[config.mk]
export PLATFORM = asap7
export DESIGN_NAME = uart_tx_flat
export DESIGN_NICKNAME = d
export VERILOG_FILES = /design/src/rtl/uart_pkg.sv /design/src/rtl/uart_tx_if.sv /design/src/rtl/uart_tx_fifo.sv /design/src/rtl/uart_tx.sv /design/src/flat_wrapper.sv
export SDC_FILE = /design/constraint.sdc
export NUM_CORES = 1
export LEC_CHECK = 0
export BUFFER_PORTS_ARGS = -buffer_cell BUFx2_ASAP7_75t_R
export CELL_PAD_IN_SITES_DETAIL_PLACEMENT = 1
export CELL_PAD_IN_SITES_GLOBAL_PLACEMENT = 1
export CORE_ASPECT_RATIO = 2
export CORE_MARGIN = 2
export CORE_UTILIZATION = 51
export CORNER = BC
export DETAILED_ROUTE_END_ITERATION = 16
export PLACE_DENSITY_LB_ADDON = 0.1
export SETUP_SLACK_MARGIN = 50.0
export SKIP_LAST_GASP = 1
export SYNTH_ARGS = -nofsm -noshare
export SYNTH_HDL_FRONTEND = slang
export SYNTH_SLANG_ARGS = --single-unit
[constraint.sdc]
# times in ps, capacitances in fF
create_clock -name clk -period 320 [get_ports clk]
set_input_delay 0 -clock clk [delete_from_list [all_inputs] [get_ports clk]]
set_output_delay 0 -clock clk [all_outputs]
set_load 3 [all_outputs]
[src/rtl/uart_pkg.sv]
// uart_pkg: FSM state type, frame constants and parity helper for uart_tx; PARITY state exists only under UART_TX_PARITY_EN
package uart_pkg;
  localparam int DATA_BITS = 8;
  localparam int STOP_BITS = 1;
`ifdef UART_TX_PARITY_EN
  localparam int PARITY_BITS = 1;
  typedef enum logic [2:0] {IDLE, START, DATA, PARITY, STOP} state_t;
`else
  localparam int PARITY_BITS = 0;
  typedef enum logic [2:0] {IDLE, START, DATA, STOP} state_t;
`endif
  localparam int FRAME_BITS = 1 + DATA_BITS + PARITY_BITS + STOP_BITS;
  function automatic logic even_parity(input logic [DATA_BITS-1:0] d);
    return ^d;
  endfunction
endpackage

[src/rtl/uart_tx_if.sv]
// uart_tx_if: byte write, flag control, status and serial line of uart_tx
interface uart_tx_if;
  logic [7:0] tx_wdata;
  logic tx_wten;
  logic tx_flag_clr;
  logic tx_fifo_full;
  logic tx_fifo_overrun;
  logic tx_fifo_underrun;
  logic uart_tx;
  logic tx_busy;
  modport master (
    output tx_wdata, tx_wten, tx_flag_clr,
    input tx_fifo_full, tx_fifo_overrun, tx_fifo_underrun, uart_tx, tx_busy
  );
  modport slave (
    input tx_wdata, tx_wten, tx_flag_clr,
    output tx_fifo_full, tx_fifo_overrun, tx_fifo_underrun, uart_tx, tx_busy
  );
endinterface

[src/rtl/uart_tx_fifo.sv]
// uart_tx_fifo: first-word-fall-through byte FIFO with extra-MSB pointers and sticky overrun/underrun flags
module uart_tx_fifo
  import uart_pkg::*;
#(
  parameter int AW = 4
) (
  input  logic                 clk,
  input  logic                 rst_n,
  input  logic [DATA_BITS-1:0] wdata,
  input  logic                 wten,
  input  logic                 pop,
  input  logic                 flag_clr,
  output logic [DATA_BITS-1:0] rdata,
  output logic                 full,
  output logic                 empty,
  output logic                 overrun,
  output logic                 underrun
);
  logic [DATA_BITS-1:0] mem [2**AW];
  logic [AW:0] wp, rp;
  logic wr, rd;
  assign empty = wp == rp;
  assign full = (wp[AW] != rp[AW]) && (wp[AW-1:0] == rp[AW-1:0]);
  assign wr = wten && !full;
  assign rd = pop && !empty;
  assign rdata = mem[rp[AW-1:0]];
  // storage has no reset: a pointer reset already discards every entry
  always_ff @(posedge clk) begin
    if (wr) mem[wp[AW-1:0]] <= wdata;
  end
  // pointers advance on accepted write/pop; a new flag event beats a same-cycle clear
  always_ff @(posedge clk or negedge rst_n) begin
    if (!rst_n) begin
      wp <= '0;
      rp <= '0;
      overrun <= 1'b0;
      underrun <= 1'b0;
    end else begin
      if (wr) wp <= wp + (AW+1)'(1);
      if (rd) rp <= rp + (AW+1)'(1);
      overrun <= (wten && full) || (overrun && !flag_clr);
      underrun <= (pop && empty) || (underrun && !flag_clr);
    end
  end
endmodule

[src/rtl/uart_tx.sv]
// uart_tx: FIFO-buffered 8N1 UART transmitter; defining UART_TX_PARITY_EN adds an even parity bit
module uart_tx
  import uart_pkg::*;
#(
  parameter int CLK_DIV = 234,
  parameter int FIFO_AW = 4
) (
  input logic      clk,
  input logic      rst_n,
  uart_tx_if.slave bus
);
  localparam logic [15:0] BIT_LAST = 16'(CLK_DIV - 1);
  state_t state, state_n;
  logic [15:0] timer, timer_n;
  logic [2:0] idx, idx_n;
  logic [DATA_BITS-1:0] shift, shift_n, rdata;
  logic line, line_n, pop, tick;
  logic empty, full, overrun, underrun;
`ifdef UART_TX_PARITY_EN
  logic par, par_n;
`endif
  uart_tx_fifo #(.AW(FIFO_AW)) u_fifo (
    .clk      (clk),
    .rst_n    (rst_n),
    .wdata    (bus.tx_wdata),
    .wten     (bus.tx_wten),
    .pop      (pop),
    .flag_clr (bus.tx_flag_clr),
    .rdata    (rdata),
    .full     (full),
    .empty    (empty),
    .overrun  (overrun),
    .underrun (underrun)
  );
  assign bus.tx_fifo_full = full;
  assign bus.tx_fifo_overrun = overrun;
  assign bus.tx_fifo_underrun = underrun;
  assign bus.uart_tx = line;
  assign bus.tx_busy = (state != IDLE) || !empty;
  assign tick = timer == '0;
  // next state, bit timer and shifter; the line level is derived from the next state so the register leads the state
  always_comb begin
    state_n = state;
    timer_n = tick ? BIT_LAST : timer - 16'd1;
    idx_n = idx;
    shift_n = shift;
    pop = 1'b0;
    case (state)
      IDLE: begin
        timer_n = empty ? '0 : BIT_LAST;
        pop = !empty;
        state_n = empty ? IDLE : START;
        shift_n = empty ? shift : rdata;
      end
      START: if (tick) begin
        state_n = DATA;
        idx_n = '0;
      end
      DATA: if (tick) begin
        if (idx == 3'(DATA_BITS - 1)) begin
`ifdef UART_TX_PARITY_EN
          state_n = PARITY;
`else
          state_n = STOP;
`endif
        end else begin
          idx_n = idx + 3'd1;
          shift_n = {1'b0, shift[DATA_BITS-1:1]};
        end
      end
`ifdef UART_TX_PARITY_EN
      PARITY: if (tick) state_n = STOP;
`endif
      STOP: if (tick) begin
        pop = !empty;
        state_n = empty ? IDLE : START;
        shift_n = empty ? shift : rdata;
        timer_n = empty ? '0 : BIT_LAST;
      end
      default: state_n = IDLE;
    endcase
    line_n = state_n == START ? 1'b0 : state_n == DATA ? shift_n[0] : 1'b1;
`ifdef UART_TX_PARITY_EN
    par_n = pop ? even_parity(rdata) : par;
    if (state_n == PARITY) line_n = par;
`endif
  end
  // state registers and the registered serial line; reset aborts any frame with the line high
  always_ff @(posedge clk or negedge rst_n) begin
    if (!rst_n) begin
      state <= IDLE;
      timer <= '0;
      idx <= '0;
      shift <= '0;
      line <= 1'b1;
`ifdef UART_TX_PARITY_EN
      par <= 1'b0;
`endif
    end else begin
      state <= state_n;
      timer <= timer_n;
      idx <= idx_n;
      shift <= shift_n;
      line <= line_n;
`ifdef UART_TX_PARITY_EN
      par <= par_n;
`endif
    end
  end
endmodule

[src/flat_wrapper.sv]
// flat-port wrapper written by rule: the top's interface ports become plain ports
module uart_tx_flat import uart_pkg::*;
#(
  parameter int CLK_DIV = 234,
  parameter int FIFO_AW = 4
)
  (clk, rst_n, bus_tx_wdata, bus_tx_wten, bus_tx_flag_clr, bus_tx_fifo_full, bus_tx_fifo_overrun, bus_tx_fifo_underrun, bus_uart_tx, bus_tx_busy);
  uart_tx_if bus_i ();
  input logic clk;
  input logic rst_n;
  input wire logic [$bits(bus_i.tx_wdata)-1:0] bus_tx_wdata;
  input wire logic [$bits(bus_i.tx_wten)-1:0] bus_tx_wten;
  input wire logic [$bits(bus_i.tx_flag_clr)-1:0] bus_tx_flag_clr;
  output wire logic [$bits(bus_i.tx_fifo_full)-1:0] bus_tx_fifo_full;
  output wire logic [$bits(bus_i.tx_fifo_overrun)-1:0] bus_tx_fifo_overrun;
  output wire logic [$bits(bus_i.tx_fifo_underrun)-1:0] bus_tx_fifo_underrun;
  output wire logic [$bits(bus_i.uart_tx)-1:0] bus_uart_tx;
  output wire logic [$bits(bus_i.tx_busy)-1:0] bus_tx_busy;
  assign bus_i.tx_wdata = bus_tx_wdata;
  assign bus_i.tx_wten = bus_tx_wten;
  assign bus_i.tx_flag_clr = bus_tx_flag_clr;
  assign bus_tx_fifo_full = bus_i.tx_fifo_full;
  assign bus_tx_fifo_overrun = bus_i.tx_fifo_overrun;
  assign bus_tx_fifo_underrun = bus_i.tx_fifo_underrun;
  assign bus_uart_tx = bus_i.uart_tx;
  assign bus_tx_busy = bus_i.tx_busy;
  uart_tx #(.CLK_DIV(CLK_DIV), .FIFO_AW(FIFO_AW)) u_core (.clk(clk), .rst_n(rst_n), .bus(bus_i));
endmodule
==> results.md, run 1 <==
- H-tree levels: 4
- DP Area: between 100 and 150 µm²
- Adder-cell share of the synthesized area: 0%
- Xor/xnor share of the synthesized area: under 10%
- Post-synth cell types: 32
- Post-DP HPWL: 1.987 mm
- Most frequent cells in the layout: NAND2x1, OA21x2, DFFHQNx1
- Routability cong.: about 0.6
- Initial DRC count: between 150 and 200
- Die Span Y: approximately 26 µm
- Final worst slack: about 36 ps
- CTS buffer count: 17
- Max FO, Critical Path: between 50 and 60
- Avg Cell Area, Syn: 0.1353 µm²
- Kind of critical path: register to register
- Ports: 17
- CP startpoint kind: register
- Clock root buffer master: BUFx8
- Nets: between 900 and 1000
- Largest net degree at the start of global routing: 54
- Worst ir drop on vdd: ~16 mV
- Setup WS pre-CTS: 30.79 ps
- Vias/cell: a little over 7
- PD cells: between 30000 and 40000 mW/mm²
- Skew final: around 7.1 ps
- Die Width: ~15 µm
- Slew Viols, Final: 0
- Starting density of the core: about half
- Setup_tns: 0 ps
- Largest family of logic cells by synthesized area: simple AND/OR/NAND/NOR gates
- Clock transition at the registers of the reported paths: 10 ps
- DRT Pass-1 Iters: 4
- Placed Instances: roughly 1100
- Synth Cell Area: 124.5 µm²
- Most common cell after layout, fill and taps aside: NAND2x1
- Share of post-route cells with drive strength above 1: 36.96%
- Cells after synthesis: 920
- Die footprint: between 300 and 400 µm²
- Buffers on Ports: 16
- Crit. End Element: register
- Min Tclk post-route: between 200 and 300 ps
- Overall Global Routing Usage: under 10%
- Sw Share: 32.88%
- Flops & latches, synth: between 150 and 200
- Fmax: ~3500 MHz
- Fill count: 1670
- Diode count: 0
- Critical path arrival: between 300 and 400 ps
- Simple-Gate Fraction of Synth Area: approximately 23%
- Gate power share: between 40 and 50%
- Final setup violation count: 0
- Sequential-to-total area share from yosys stat: between 40% and 50%
- Layout overhead on the synthesized area: 10.05%
- Seq pwr share: a little over a third
- Vias in the first global route: ~7900
- Synth warn: 1
- Period utilisation layout: between 80% and 90%
- M2 wire length: roughly 910 µm
- Worst-margin pin slew: approximately 150 ps
- Wirelength per Cell: between 2 and 2.5 µm
- Final Hold Viols: 0
- M3 WL post-DR: ~1.7 mm
- Clk sinks: 170
- Hold slack: just over 3 ps
- Fraction of the mapped netlist area in compound gates: 21.98%
- Design area: 137.0 µm²
- Overflow after GRT: 0
- Clk pwr share: 21.2%
- Critical Path RT: around 370 ps
- # DRC: 0
- CTS tree: built
- Outcome: completed
- RSZ-0062 raised after global routing: yes
- CTS max path bufs: 2
- Max-cap violations: 0
- Post-route insts no fill: 1155
- M4 routed WL: ~130 µm
- Worst relative slew slack: roughly half
- Insertion delay to the later sink of the worst-skew pair: a little over 60 ps
- Hold Path Class: input pin to register
- Routed Antenna Nets: 0
- Wire length of the first global-routing pass: about 4.3 mm
- Cell internal pwr: ~3200 µW
- Leakage power: between 0.08 and 0.09 µW
- Rows: a little over 80
- Vias: approximately 8200
- Core area: ~240 µm²
- NetSw: ~1600 µW
- Drt total wl: 2.830 mm
-- cell families (layout without fill, tap and decap cells) --
| kind of cell | after synthesis | in the layout |
|---|---|---|
| and+or+nand+nor | 318 | 318 |
| AOI/OAI and AO/OA | 256 | 256 |
| DFF | 170 | 170 |
| buffers and inverters | 151 | 183 |
| xor gates and xnor gates | 24 | 24 |
| other | 1 | 42 |
-- layout make-up --
class | count | area, µm² | share of cell area, %
clock buffer | 28 | 7.713 | 5.629
clock inverter | 2 | 0.1458 | 0.1064
inverter | 76 | 3.383 | 2.469
multi-input combinational | 598 | 59.92 | 43.73
sequential | 170 | 53.25 | 38.86
tap | 162 | 4.724 | 3.448
tie | 42 | 1.837 | 1.341
timing repair buffer | 77 | 6.051 | 4.416
-- critical path: stages (launching register included) --
cell and delay, ps:
DFFASRHQNx1 47, BUFx6f 21, BUFx6f 36, NAND2x1 13, OA211x2 28, OR3x1 20, OA211x2 25, OR3x1 20
AO21x1 15
-- power groups by stage --
stage                     combinational [µW]  clock (µW)  sequential (µW)
after detailed placement                2010           0             1780
final                                   2050        1020             1760
after global placement                  2000           0             1770
after global routing                    2130        1060             1780
after floorplan                         1860           0             1740
after CTS                               2040        1030             1760
-- Yosys cell counts (all sizes together) --
cell type / instances / area share (%)
BUF: 75 / 6.5
OA211: 63 / 5.9
AND5: 5 / 0.61
XNOR2: 21 / 2.7
OR3: 37 / 2.6
TIEHI: 1 / 0.035
OA21: 137 / 11
OR2: 4 / 0.28
AND2: 23 / 1.6
OAI21: 11 / 1.0
AND4: 10 / 0.83
AOI21: 11 / 1.0
OR4: 13 / 1.1
XOR2: 3 / 0.39
AOI211: 1 / 0.14
AO32: 2 / 0.19
OAI22: 6 / 0.70
AO21: 25 / 1.8
NAND2: 196 / 14
NOR2: 8 / 0.56
INV: 76 / 2.7
DFFHQN: 128 / 30
DFFASRHQN: 42 / 13
AND3: 18 / 1.3
OR5: 4 / 0.37
-- state kept, by name, indices dropped and copies added, names as in the netlist --
register,flops
u_core.shift,8
u_core.bus.uart_tx,1
u_core.u_fifo.overrun,1
u_core.u_fifo.rp,5
u_core.u_fifo.underrun,1
u_core.timer,16
u_core.u_fifo.mem,128
u_core.u_fifo.wp,5
u_core.state,2
u_core.idx,3
-- routing by layer --
layer	share of wire, %	track usage (%)
M7	0	0
M6	0	0
M5	1.9	2.001
M4	4.5	1.999
M3	61	22.30
M2	32	15.20
-- worst paths after layout --
| path | from | slack (ps) | to | cells after the start |
|---|---|---|---|---|
| setup / recovery | u_core.u_fifo.rp[0] | 36 | u_core.shift[1] | 8 |
| hold / removal | bus_tx_flag_clr | 3 | u_core.u_fifo.underrun | 7 |
| setup reg to reg | u_core.u_fifo.rp[0] | 36 | u_core.shift[1] | 8 |
| hold reg to reg | u_core.idx[2] | 41 | u_core.idx[2] | 1 |
| max in group asynchronous | rst_n | 246 | u_core.timer[5] | 7 |
| min in group asynchronous | rst_n | 5 | u_core.bus.uart_tx | 7 |
-- metrics by stage --
step | util (%) | power (µW)
finish | 57.16 | 4833
global route | 57.16 | 4965
CTS | 57.09 | 4828
detailed placement | 52.53 | 3792
global placement | 52.53 | 3765
floorplan | - | 3604
-- repair_timing --
action / CTS / global route
hold buffers: 41 / 0
setup buffers: 0 / 0
resized for setup: 6 / 8
endpoints found under the hold margin: 172 / 0
setup endpoints to repair: 34 / 57
No activity file was read; power rests on OpenSTA's default activity.
==> inputs of run 2 (changes only) <==
--- a/config.mk
+++ b/config.mk
@@ -12,8 +12,9 @@
 export CORE_MARGIN = 2
 export CORE_UTILIZATION = 51
 export CORNER = BC
+export CTS_CLUSTER_DIAMETER = 30
 export DETAILED_ROUTE_END_ITERATION = 16
-export PLACE_DENSITY_LB_ADDON = 0.1
+export PLACE_DENSITY_LB_ADDON = 0.05
 export SETUP_SLACK_MARGIN = 50.0
 export SKIP_LAST_GASP = 1
 export SYNTH_ARGS = -nofsm -noshare
==> constraint.sdc (replaced) <==
# times in ps, capacitances in fF
create_clock -name clk -period 266 [get_ports clk]
set_input_delay 0 -clock clk [delete_from_list [all_inputs] [get_ports clk]]
set_output_delay 0 -clock clk [all_outputs]
set_load 3 [all_outputs]
==> run 2 against run 1 <==
Effect of this change: the flow now finishes with violations (negative hold slack); first-iteration DRC count fell by 23%; global-route usage rose by 0.71 points; fmax rose by 19%; sequential cell count did not move; critical path type unchanged.
==> results.md, run 2 (synthesis gave the netlist of run 1 again) <==
- Outcome: complete, but fails checks
- Violated checks: negative hold slack
- Footprint of the multi-input gates: 62.36 µm² (+4.1%)
- Insertion delay to the later sink of the worst-skew pair: 63 ps (+2 ps)
- Fmax: 4201 MHz (+19%)
- Rows: 81 (unchanged)
- Vias/cell: 7.131 (+0.85%)
- RSZ-0062 raised after global routing: yes
- NetSw: 2137 µW (+34%)
- Setup_tns: 0 ps (unchanged)
- Gate power share: 46.4% (+3.9 points)
- CTS max path bufs: 2 (unchanged)
- Critical path arrival: 291 ps (-46 ps)
- Max reg flops: 128 (unchanged)
- M2 wire length: 1.012 mm (+11%)
- Initial DRC count: 133 (-23%)
- # DRC: 0 (unchanged)
- Ports: 17 (unchanged)
- Vias: 8814 (+7.9%)
- H-tree levels: 4 (unchanged)
- CP startpoint kind: register
- Max FO, Critical Path: 41 (-23%)
- Die Span Y: 26.10 µm (unchanged)
- Nets: 1073 (+7.9%)
- Routability cong.: 0.5533 (-5.5%)
- Wirelength per Cell: 2.625 µm (+7.1%)
- Worst-margin pin slew: 148.7 ps (-5.344 ps)
- Leakage power: 0.09983 µW (+22%)
- Kind of critical path: register to register
- Starting density of the core: 51.94% (unchanged)
- Setup WS pre-CTS: 14.84 ps (-15.95 ps)
- Largest net degree at the start of global routing: 42 (-22%)
- Clock transition at the registers of the reported paths: 13 ps (+3 ps)
- Layout overhead on the synthesized area: 21.39%
- Worst ir drop on vdd: 20.82 mV (+30%)
- Cell internal pwr: 4324 µW (+33%)
- Clk pwr share: 20.7% (-0.5 points)
- Design area: 151.2 µm² (+10%)
- Skew final: 8.162 ps (+1.073 ps)
- Crit. End Element: register
- Drt total wl: 3.244 mm (+15%)
- Worst relative slew slack: 53.54% (+1.7 points)
- M4 routed WL: 144 µm (+13%)
- Hold Path Class: input pin to register
- Period utilisation layout: 89.50% (+0.68 points)
- Sw Share: 33.07% (+0.19 points)
- Fill count: 1696 (+1.6%)
- Overall Global Routing Usage: 9.444% (+0.71 points)
- Slew Viols, Final: 0 (unchanged)
- Most common cell after layout, fill and taps aside: NAND2x1
- Buffers on Ports: 16 (unchanged)
- Hold slack: -0.1327 ps (-3.172 ps)
- Overflow after GRT: 0 (unchanged)
- Share of post-route cells with drive strength above 1: 45.07% (+8.1 points)
- DP Area: 129.1 µm² (+2.5%)
- Clk sinks: 170 (unchanged)
- DRT Pass-1 Iters: 4 (unchanged)
- Wire length of the first global-routing pass: 4.617 mm (+7.3%)
- R2R Setup Slk: 28 ps (-8 ps)
- Die footprint: 392.7 µm² (unchanged)
- Final Hold Viols: 1 (+1)
- Post-DP HPWL: 1.909 mm (-3.9%)
- Final setup violation count: 0 (unchanged)
- Critical Path RT: 319 ps (-54 ps)
- Seq pwr share: 32.9% (-3.5 points)
- Core area: 239.7 µm² (unchanged)
- Max-cap violations: 0 (unchanged)
- M3 WL post-DR: 1.995 mm (+15%)
- Die Width: 15.05 µm (unchanged)
- Diode count: 0 (unchanged)
- FF/Latch Area: 53.25 µm² (unchanged)
- Vias in the first global route: 8499 (+7.5%)
- Clock root buffer master: BUFx8
- CTS tree: built
- Final worst slack: 27.94 ps (-7.839 ps)
- Most frequent cells in the layout: NAND2x1, OA21x2, DFFHQNx1
- CTS buffer count: 17 (unchanged)
- PD cells: 42750 mW/mm² (+21%)
- Min Tclk post-route: 238.1 ps (-46.16 ps)
- Routed Antenna Nets: 0 (unchanged)
-- run 2: cell count changes in the layout (fill, tap and decap cells not counted), moves of 5 or more --
cell	before	now
BUFx3	18	57
NAND2x1	196	164
NAND2x2	0	32
BUFx6f	2	30
BUFx12f	0	5
BUFx4f	5	0
-- run 2: timing repair --
action / CTS / global route
endpoints found under the hold margin: 174 / 0
cloned: 11 / 4
resized for setup: 75 / 43
hold buffers: 38 / 0
pin swaps: 23 / 33
setup endpoints to repair: 150 / 150
setup buffers: 33 / 15
-- run 2: layout make-up --
class	count	share of cell area (%)
clock buffers	24	5.267
multi-input cells	598	41.26
repair buffers	156	11.19
flip-flops and latches	170	35.23
tie cells	42	1.215
inverters	76	2.248
clock inverters	8	0.4727
well taps	162	3.125
-- run 2: path summary, 6_finish.rpt --
check	endpoint	cells after the start	startpoint
max	u_core.shift[2]	6	u_core.u_fifo.rp[1]
min	u_core.u_fifo.mem[0][1]	4	bus_tx_wdata[1]
max reg2reg	u_core.shift[2]	6	u_core.u_fifo.rp[1]
min reg2reg	u_core.idx[2]	1	u_core.idx[2]
max in group asynchronous	u_core.idx[0]	7	rst_n
min in group asynchronous	u_core.bus.uart_tx	7	rst_n
-- run 2: through the flow --
stage	util, %	instances	power (µW)
2_1_floorplan	-	961	4411
3_5_place_dp	53.86	1103	4635
4_1_cts	61.50	1217	6276
5_1_grt	63.05	1236	6612
6_report	63.05	1236	6461
3_3_place_gp	53.86	1103	4590
-- run 2: layer usage --
layer / part of all wire (%) / track usage, %
M6: 0 / 0
M2: 31 / 16.10
M3: 61 / 24.19
M4: 4.4 / 1.770
M7: 0 / 0
M5: 2.8 / 2.786
-- run 2: critical path: stages, from the launching register on --
cell and delay, ps:
DFFASRHQNx1 49, BUFx8 31, OA211x2 45, OR3x1 21, OA211x2 28, OR3x1 21
AO21x1 15
-- run 2: power groups by stage --
stage          combinational, µW  clock [µW]  sequential [µW]
6_report                    3000        1340             2120
5_1_grt                     3090        1370             2150
4_1_cts                     2820        1340             2110
3_5_place_dp                2490           0             2150
3_3_place_gp                2450           0             2140
2_1_floorplan               2300           0             2110
==> inputs of run 3 (changes only) <==
--- a/config.mk
+++ b/config.mk
@@ -8,12 +8,12 @@
 export BUFFER_PORTS_ARGS = -buffer_cell BUFx2_ASAP7_75t_R
 export CELL_PAD_IN_SITES_DETAIL_PLACEMENT = 1
 export CELL_PAD_IN_SITES_GLOBAL_PLACEMENT = 1
-export CORE_ASPECT_RATIO = 2
 export CORE_MARGIN = 2
 export CORE_UTILIZATION = 51
 export CORNER = BC
 export CTS_CLUSTER_DIAMETER = 30
 export DETAILED_ROUTE_END_ITERATION = 16
+export HOLD_SLACK_MARGIN = 5.0
 export PLACE_DENSITY_LB_ADDON = 0.05
 export SETUP_SLACK_MARGIN = 50.0
 export SKIP_LAST_GASP = 1
==> run 3 against run 2 <==
Effect of this change: the run now ends clean; via count grew 0.26%; die area shrank 1.9%; first-iteration DRC count shrank 8.3%; sequential power is essentially flat; critical path depth grew 2; clock power shrank 24%; non-clock buffer count shrank 6; clock-buffer cell count grew 1; clock skew grew 2.6 ps; setup slack gained 3.5 ps; fmax grew 1.5%; critical path type unchanged; critical endpoint is now u_core.u_fifo.mem[14][2].
==> results.md, run 3 (synthesis gave the netlist of run 1 again) <==
- Die footprint: 385.1 µm² (-1.9%)
- Final Hold Viols: 0 (-1)
- Worst-path cell chain: BUFx3, XNOR2x1, AND4x2, AO21x2, OR5x1, BUFx6f, NAND2x1, OA21x2
- M3 WL post-DR: 1.492 mm (-25%)
- Post-DP HPWL: 1.695 mm (-11%)
- M2 Use GR: 20.83% (+4.7 points)
- Wirelength per Cell: 2.509 µm (-4.4%)
- Starting density of the core: 52.02% (+0.085 points)
- Initial DRC count: 122 (-8.3%)
- Leakage power: 0.09608 µW (-3.8%)
- Wire length of the first global-routing pass: 4.307 mm (-6.7%)
- Vias: 8837 (+0.26%)
- Max incr delay on CP: 50 ps (+2 ps)
- Outcome: completed
- Most common cell after layout, fill and taps aside: NAND2x1
- Critical Path RT: 320 ps (about the same)
- Overall Global Routing Usage: 8.631% (-0.81 points)
- Clock root buffer master: BUFx4
- Period utilisation layout: 88.17% (-1.3 points)
- Max-cap violations: 0 (unchanged)
- Min Tclk post-route: 234.5 ps (-3.525 ps)
- Max FO, Critical Path: 10 (-76%)
- Largest net degree at the start of global routing: 61 (+45%)
- R2R Setup Slk: 31 ps (+4 ps)
- Busiest layer in global routing: M2
- Routed Antenna Nets: 0 (unchanged)
- Diode count: 0 (unchanged)
- M4 Resource Use GR: 1.559% (-0.21 points)
- Buffers on Ports: 16 (unchanged)
- Final setup violation count: 0 (unchanged)
- Max reg flops: 128 (unchanged)
- Setup_tns: 0 ps (unchanged)
- PD cells: 41340 mW/mm² (-3.3%)
- Routability cong.: 0.5578 (+0.81%)
- Kind of critical path: register to register
- M4 routed WL: 231 µm (+60%)
- Insertion delay to the later sink of the worst-skew pair: 69 ps (+6 ps)
- Skew final: 10.75 ps (+2.586 ps)
- Vias in the first global route: 8026 (-5.6%)
- CP startpoint kind: register
- CTS max path bufs: 2 (unchanged)
- CTS buffer count: 17 (unchanged)
- Drt total wl: 2.971 mm (-8.4%)
- Vias/cell: 7.464 (+4.7%)
- Die Width: 19.63 µm (+30%)
- Clock transition at the registers of the reported paths: 16 ps (+3 ps)
- CTS tree: built
- Ports: 17 (unchanged)
- H-tree levels: 4 (unchanged)
- Nets: 1069 (-0.37%)
- Tot Pwr: 6125 µW (-5.2%)
- M3 track demand over resource: 17.83% (-6.4 points)
- M2 wire length: 1.216 mm (+20%)
- Layout overhead on the synthesized area: 19.01%
- Worst-margin pin slew: 151.7 ps (+3.037 ps)
- Top Family by Delay on Critical Path: simple AND/OR/NAND/NOR gates
- Most frequent cells in the layout: NAND2x1, OA21x2, DFFHQNx1
- Critical-path top delay cell: DFFASRHQNx1
- Worst relative slew slack: 52.59% (-0.95 points)
- Worst path bufs/invs: 2 (+1)
- Overflow after GRT: 0 (unchanged)
- RSZ-0062 raised after global routing: yes
- Crit. End Element: register
- Rows: 57 (-30%)
- Critical path arrival: 288 ps (-3 ps)
- # DRC: 0 (unchanged)
- Die Span Y: 19.63 µm (-25%)
- Clk sinks: 170 (unchanged)
- Share of post-route cells with drive strength above 1: 46.73% (+1.7 points)
- Core area: 239.3 µm² (-0.16%)
- Fmax: 4264 MHz (+1.5%)
- Worst ir drop on vdd: 10.57 mV (-49%)
- Slew Viols, Final: 0 (unchanged)
- Hold Path Class: input pin to register
- DRT Pass-1 Iters: 4 (unchanged)
-- run 3: metrics by stage --
step,util (%),area [µm²],instances,worst slack (ps),hold WS [ps]
global route,61.91,148.2,1184,28.49,0.05859
detailed placement,53.26,127.5,1052,3.516,8.476
CTS,59.20,141.7,1150,36.88,5.067
global placement,53.26,127.5,1052,7.489,8.015
floorplan,-,129.6,961,25.58,-25.79
finish,61.91,148.2,1184,31.46,0.9184
-- run 3: routing by layer --
layer,vias up,part of all wire [%]
M3,431,50
M2,5071,41
M6,0,0
M4,24,7.8
M7,-,0
M5,0,1.0
M1,3311,-
-- run 3: power by group --
group / switching [µW] / internal (µW) / leakage, µW
logic: 1250 / 1710 / 0.0673
registers: 423 / 1720 / 0.0229
clock network: 409 / 612 / 0.00592
-- run 3: worst register-to-register path, delay by kind of cell (launching register included) --
family	cells	stage delay (ps)
AO/OA/AOI/OAI	2	43
buffers and inverters	2	41
flip-flops	1	50
XOR/XNOR	1	15
AND/OR/NAND/NOR	3	73
-- run 3: what timing repair did --
item,CTS,global route
setup buffers,19,22
setup endpoints to repair,147,147
cloned,7,11
endpoints found under the hold margin,172,1
gates resized for setup,63,62
pin swaps,10,46
hold buffers,40,1
-- run 3: layout make-up --
| class | instances | area, µm² |
|---|---|---|
| Clock inverter | 7 | 1.341 |
| Timing Repair Buffer | 150 | 15.44 |
| Fill cell | 1666 | 91.17 |
| Tie cell | 42 | 1.837 |
| Inverter | 76 | 3.426 |
| Tap cell | 114 | 3.324 |
| Sequential cell | 170 | 53.25 |
| Multi-Input combinational cell | 600 | 64.04 |
| Clock buffer | 25 | 5.526 |
-- run 3: worst paths after layout --
| check | start | endpoint | depth (start not counted) |
|---|---|---|---|
| setup / recovery | u_core.u_fifo.rp[2] | u_core.u_fifo.mem[14][2] | 8 |
| hold / removal | bus_tx_wdata[0] | u_core.u_fifo.mem[7][0] | 5 |
| setup reg to reg | u_core.u_fifo.rp[2] | u_core.u_fifo.mem[14][2] | 8 |
| hold reg to reg | u_core.idx[2] | u_core.idx[2] | 1 |
| max in group asynchronous | rst_n | u_core.bus.uart_tx | 6 |
| min in group asynchronous | rst_n | u_core.u_fifo.underrun | 6 |
